[src/rtl/mul_div_unit.sv]
// mul_div_unit: iterative multiply/divide unit holding the architectural HI/LO
// registers. One operation takes WIDTH+1 cycles after the start edge: WIDTH
// shift-add / restoring shift-subtract iterations on magnitudes, then one
// sign-fixup cycle that writes HI/LO and raises done for a cycle.
//
// Ports
//   clk, rst_n      clock, async active-low reset
//   start, op       op: 00 MULTU, 01 MULT, 10 DIVU, 11 DIV (sampled in IDLE)
//   a, b            operands (dividend / divisor for divides)
//   hi_we, lo_we    MTHI / MTLO enables, data on wdata (IDLE and !start only)
//   hi, lo          HI / LO registers
//   busy            operation in progress
//   done            one-cycle pulse after HI/LO are written by an operation
//   div_zero        last operation was a divide by zero (held until next start)
module mul_div_unit #(
  parameter int WIDTH = 32
) (
  input  logic             clk,
  input  logic             rst_n,
  input  logic             start,
  input  logic [1:0]       op,
  input  logic [WIDTH-1:0] a,
  input  logic [WIDTH-1:0] b,
  input  logic             hi_we,
  input  logic             lo_we,
  input  logic [WIDTH-1:0] wdata,
  output logic [WIDTH-1:0] hi,
  output logic [WIDTH-1:0] lo,
  output logic             busy,
  output logic             done,
  output logic             div_zero
);

  localparam int CW = $clog2(WIDTH) + 1;

  typedef enum logic [1:0] {IDLE, CALC, SIGN} state_t;

  state_t             state;
  logic [1:0]         op_q;
  logic               sa_q, sb_q, bz_q;
  logic [WIDTH-1:0]   a_q;
  logic [WIDTH-1:0]   dvs_q;   // |b|: multiplicand or divisor
  logic [2*WIDTH-1:0] acc_q;   // mul: {partial, multiplier}; div: {rem, dividend/quotient}
  logic [CW-1:0]      cnt_q;

  logic [WIDTH-1:0]   abs_a, abs_b;
  logic [WIDTH:0]     madd, rsh, rdiff;
  logic [2*WIDTH-1:0] acc_nxt, prod;
  logic [WIDTH-1:0]   quo_s, rem_s;

  assign busy = (state != IDLE);

  // Sign bits are only meaningful for signed ops; unsigned ops take raw values.
  always_comb begin
    abs_a = (op[0] && a[WIDTH-1]) ? -a : a;
    abs_b = (op[0] && b[WIDTH-1]) ? -b : b;
  end

  // One iteration of either algorithm.
  always_comb begin
    madd  = {1'b0, acc_q[2*WIDTH-1:WIDTH]} + {1'b0, dvs_q};
    // Remainder shifted left with the next dividend bit; WIDTH+1 bits so the
    // compare against a full-width divisor cannot overflow.
    rsh   = acc_q[2*WIDTH-1:WIDTH-1];
    rdiff = rsh - {1'b0, dvs_q};
    if (!op_q[1])
      acc_nxt = acc_q[0] ? {madd, acc_q[WIDTH-1:1]} : {1'b0, acc_q[2*WIDTH-1:1]};
    else if (!rdiff[WIDTH])
      acc_nxt = {rdiff[WIDTH-1:0], acc_q[WIDTH-2:0], 1'b1};
    else
      acc_nxt = {rsh[WIDTH-1:0], acc_q[WIDTH-2:0], 1'b0};
  end

  // Sign fixup (sa_q/sb_q are zero for unsigned ops).
  always_comb begin
    prod  = (sa_q ^ sb_q) ? -acc_q : acc_q;
    quo_s = (sa_q ^ sb_q) ? -acc_q[WIDTH-1:0] : acc_q[WIDTH-1:0];
    rem_s = sa_q ? -acc_q[2*WIDTH-1:WIDTH] : acc_q[2*WIDTH-1:WIDTH];
  end

  always_ff @(posedge clk or negedge rst_n) begin
    if (!rst_n) begin
      state    <= IDLE;
      op_q     <= '0;
      sa_q     <= 1'b0;
      sb_q     <= 1'b0;
      bz_q     <= 1'b0;
      a_q      <= '0;
      dvs_q    <= '0;
      acc_q    <= '0;
      cnt_q    <= '0;
      hi       <= '0;
      lo       <= '0;
      done     <= 1'b0;
      div_zero <= 1'b0;
    end else begin
      done <= 1'b0;
      case (state)
        IDLE: begin
          if (start) begin
            op_q     <= op;
            a_q      <= a;
            dvs_q    <= abs_b;
            sa_q     <= op[0] & a[WIDTH-1];
            sb_q     <= op[0] & b[WIDTH-1];
            bz_q     <= (b == '0);
            acc_q    <= {{WIDTH{1'b0}}, abs_a};
            cnt_q    <= '0;
            div_zero <= 1'b0;
            state    <= CALC;
          end else begin
            if (hi_we) hi <= wdata;
            if (lo_we) lo <= wdata;
          end
        end
        CALC: begin
          acc_q <= acc_nxt;
          cnt_q <= cnt_q + 1'b1;
          if (cnt_q == CW'(WIDTH - 1)) state <= SIGN;
        end
        SIGN: begin
          state <= IDLE;
          done  <= 1'b1;
          if (!op_q[1]) begin
            {hi, lo} <= prod;
          end else if (bz_q) begin
            // Divide by zero: dividend passes through to HI, LO saturates.
            hi       <= a_q;
            lo       <= '1;
            div_zero <= 1'b1;
          end else begin
            hi <= rem_s;
            lo <= quo_s;
          end
        end
        default: state <= IDLE;
      endcase
    end
  end

endmodule

[config.mk]
export PLATFORM = asap7
export DESIGN_NAME = mul_div_unit
export DESIGN_NICKNAME = d
export VERILOG_FILES = /design/src/rtl/mul_div_unit.sv
export SDC_FILE = /design/constraint.sdc
export NUM_CORES = 1
export LEC_CHECK = 0
export BUFFER_PORTS_ARGS = -buffer_cell BUFx2_ASAP7_75t_R
export CAP_MARGIN = 40
export CORE_ASPECT_RATIO = 1.2
export CORE_MARGIN = 1
export CORE_UTILIZATION = 40
export CORNER = TC
export CTS_CLUSTER_DIAMETER = 50
export DETAILED_ROUTE_END_ITERATION = 12
export SKIP_LAST_GASP = 1
export SYNTH_ARGS = -nofsm -noshare
export SYNTH_HDL_FRONTEND = slang
export SYNTH_SLANG_ARGS = --single-unit
export TNS_END_PERCENT = 20
[constraint.sdc]
# times in ps, capacitances in fF
create_clock -name clk -period 720 [get_ports clk]
set_clock_uncertainty 20 [all_clocks]
set_input_delay 36 -clock clk [delete_from_list [all_inputs] [get_ports clk]]
set_output_delay 36 -clock clk [all_outputs]
set_load 10 [all_outputs]
==> results_dict.tcl <==
set metrics [dict create \
    path_cells "AND5x1, AND5x1, AND4x1, AND3x1, AND3x1, AOI211x1, OR4x1, OAI21x1, AO221x1" \
    gp_congestion 0.611 \
    area_growth_pct 13.9 \
    dr.pass1.iters 4 \
    fin_nets 2941 \
    cp-startpoint "acc_q[1]" \
    start_util_pct 40.5 \
    max_freq_mhz 1730 \
    start_kind "register" \
    seqCellArea_sq_um 78.1 \
    routedWlPerCell_um 2.79 \
    cp_max_fo 20 \
    ant_nets 0 \
    hold_viol 0 \
    netlist_top_cells_area "DFFASRHQNx1 26%, XNOR2x2 13%, AO21x1 6.7%" \
    holdCritPathClass "in2reg" \
    drt_iter0_drc 572 \
    yosysSeqAreaShare_pct 26.0 \
    grt_pass1_wl_um 12600 \
    viasPerCell 7.93 \
    cts_made_buffers 14 \
    fin_setup_tns_ps 0 \
    total_power_mw 2.24 \
    leakage_nw 282 \
    path_buf_inv 0 \
    die_area_sq_um 864 \
    core_sq_um 741 \
    portBuffers 169 \
    pin_count 170 \
    rows 110 \
    crit_required_ps 763 \
    drc 0 \
    grt_setup_unrepaired "false" \
    root_buffer "BUFx8" \
    cts_setup_buffers 0 \
    slew_headroom_pct 23.5 \
    synth-seq-cells 206 \
    grt_pass1_vias 21300 \
    place_inst 2793 \
    hpwlAfterDp_um 6410 \
    syn-cell-area_sq_um 300 \
    cp_slowest_cell "AND3x1" \
    die_x_um 27.0 \
    vias 24300 \
    status "completed" \
    post-route-period-util_pct 80.3 \
    antennaDiodeCount 0 \
    slowest_delay_ps 89 \
    peakVddDrop_v 0.00247 \
    end_kind "register" \
    cap_viol_max_count 0 \
    powerDensity_nw_per_um2 6570 \
    clkTransAtPathRegs_ps 17 \
    holdWs_ps 2.35 \
    synth_top_area_share_pct 26.0 \
    hp-start "op[0]" \
    cp.arrival_ps 621 \
    path_delay_family "simple AND/OR/NAND/NOR gates" \
    setup-violations-final 0 \
    worst_pin_slew_ps 245 \
    clock_latency_ps 87 \
    synth_top_area_cell "DFFASRHQNx1" \
    path_class "reg2reg" \
    drive_gt1_share_pct 46.4 \
    dieHeight_um 32.0 \
    synthCells 2352 \
    gr-total-overflow 0 \
    fillCellCount 3792 \
    period_needed_ps 578 \
    cts.sinks 206 \
    synthDistinctLibCells 40 \
    cts.path.max_buffers 3 \
    cts_tree "built" \
    grt_max_degree 92 \
    wl_um 8550 \
    stdcell_count 3064 \
    syn_avg_cell_area_sq_um 0.128 \
    r2r_start "acc_q[1]" \
    grt_usage_pct 11.5 \
    multi_input_area_sq_um 201 \
    cts_max_level 1 \
    finalMaxSlewViolations 0 \
    ys_warn_count 1 \
]
## cells in the final DEF (no fill, tap or decap), types with 22 or more instances in the layout
cell	netlist	layout
AOI211x1	24	24
XOR2x2	53	53
OA211x2	115	115
TIEHIx1	1	206
AND4x1	56	56
BUFx3	0	26
DFFASRHQNx1	206	206
OAI21x1	39	39
NAND2x1	162	162
AO32x1	22	22
XNOR2x2	239	239
INVx1	168	167
AO221x1	22	22
OA21x2	122	122
NOR2x1	94	94
OR2x2	63	63
AND2x2	170	170
AND3x1	65	65
BUFx2	187	415
MAJx2	40	40
AOI21x1	86	86
AO21x1	231	230
OR3x1	67	67
## power breakdown
group | switching (mW) | internal (mW) | total [mW]
registers | 0.150 | 0.366 | 0.516
clock network | 0.134 | 0.147 | 0.281
logic | 0.639 | 0.808 | 1.45
## cell families after synthesis
| kind of cell | synth area share, % |
|---|---|
| compound gates | 27.6 |
| xor+xnor | 15.6 |
| buf+inv | 7.00 |
| other cells | 0.0146 |
| fa+ha+maj | 1.89 |
| flops | 26.0 |
| simple gates | 21.8 |
## synthesized netlist by cell type (all sizes together)
library cell,count
MAJ,40
NOR2,94
BUF,187
XOR2,53
AO221,22
AO33,1
OR5,10
AND4,56
TIEHI,1
AO22,15
AND2,170
AOI221,4
OAI22,7
AO211,4
DFFASRHQN,206
OR2,63
OA221,2
AOI21,86
AND5,13
OA31,6
INV,168
NAND3,4
NAND2,162
OAI21,39
OA222,2
FA,2
AO32,22
OR3,67
OA211,115
XNOR2,239
NOR3,3
OA22,7
OR4,16
OA21,122
AO222,17
AOI211,24
AO31,2
AO21,231
AOI22,5
AND3,65
## worst register-to-register path, delay by kind of cell (launching register included)
| kind | cells | stage delay [ps] |
|---|---|---|
| and+or+nand+nor | 6 | 356 |
| AOI/OAI and AO/OA | 3 | 96 |
| DFF | 1 | 84 |
## routing by layer
layer / vias up / share of wire, % / track usage, % / wire (um)
M7: - / 0 / 0 / 0
M6: 0 / 0 / 0 / 0
M5: 0 / 2.1 / 1.78 / 176
M4: 108 / 8.1 / 1.56 / 691
M3: 1344 / 53 / 25.4 / 4500
M2: 13900 / 37 / 26.6 / 3180
M1: 8934 / - / - / -
## state kept, by name (all words and copies together), names as in the netlist, 2 cells and up
name	flops
lo	32
state	2
a_q	32
hi	32
cnt_q	6
acc_q	64
dvs_q	32
## stage by stage
stage | utilization (%) | area [sq um] | worst slack (ps)
2_1_floorplan | - | 309 | 162
3_3_place_gp | 42.8 | 317 | 108
3_5_place_dp | 42.9 | 318 | 106
4_1_cts | 46.0 | 341 | 149
5_1_grt | 46.1 | 341 | 128
6_report | 46.1 | 341 | 142
## final cells by class
class	instances	share of cell area (%)
clock buffer	19	1.44
clock inverter	5	0.137
inverter	168	2.16
multi-input combinational	1790	58.8
sequential	206	22.9
tap	220	1.88
tie	206	2.64
timing repair buffer	450	10.1
## path summary, 6_finish.rpt
| path | to | slack [ps] | cells after the start |
|---|---|---|---|
| worst max-delay path | hi[26] | 142 | 9 |
| worst min-delay path | acc_q[31] | 2 | 4 |
| worst max register to register | hi[26] | 142 | 9 |
| worst min register to register | lo[21] | 37 | 1 |
| max in group asynchronous | lo[14] | 601 | 5 |
| min in group asynchronous | a_q[6] | 6 | 5 |
## timing repair
item,CTS,global route
hold endpoints to repair,223,0
endpoints found under the setup margin,0,0
hold buffers,246,0
Note: power is estimated with default switching activity, not from simulation.
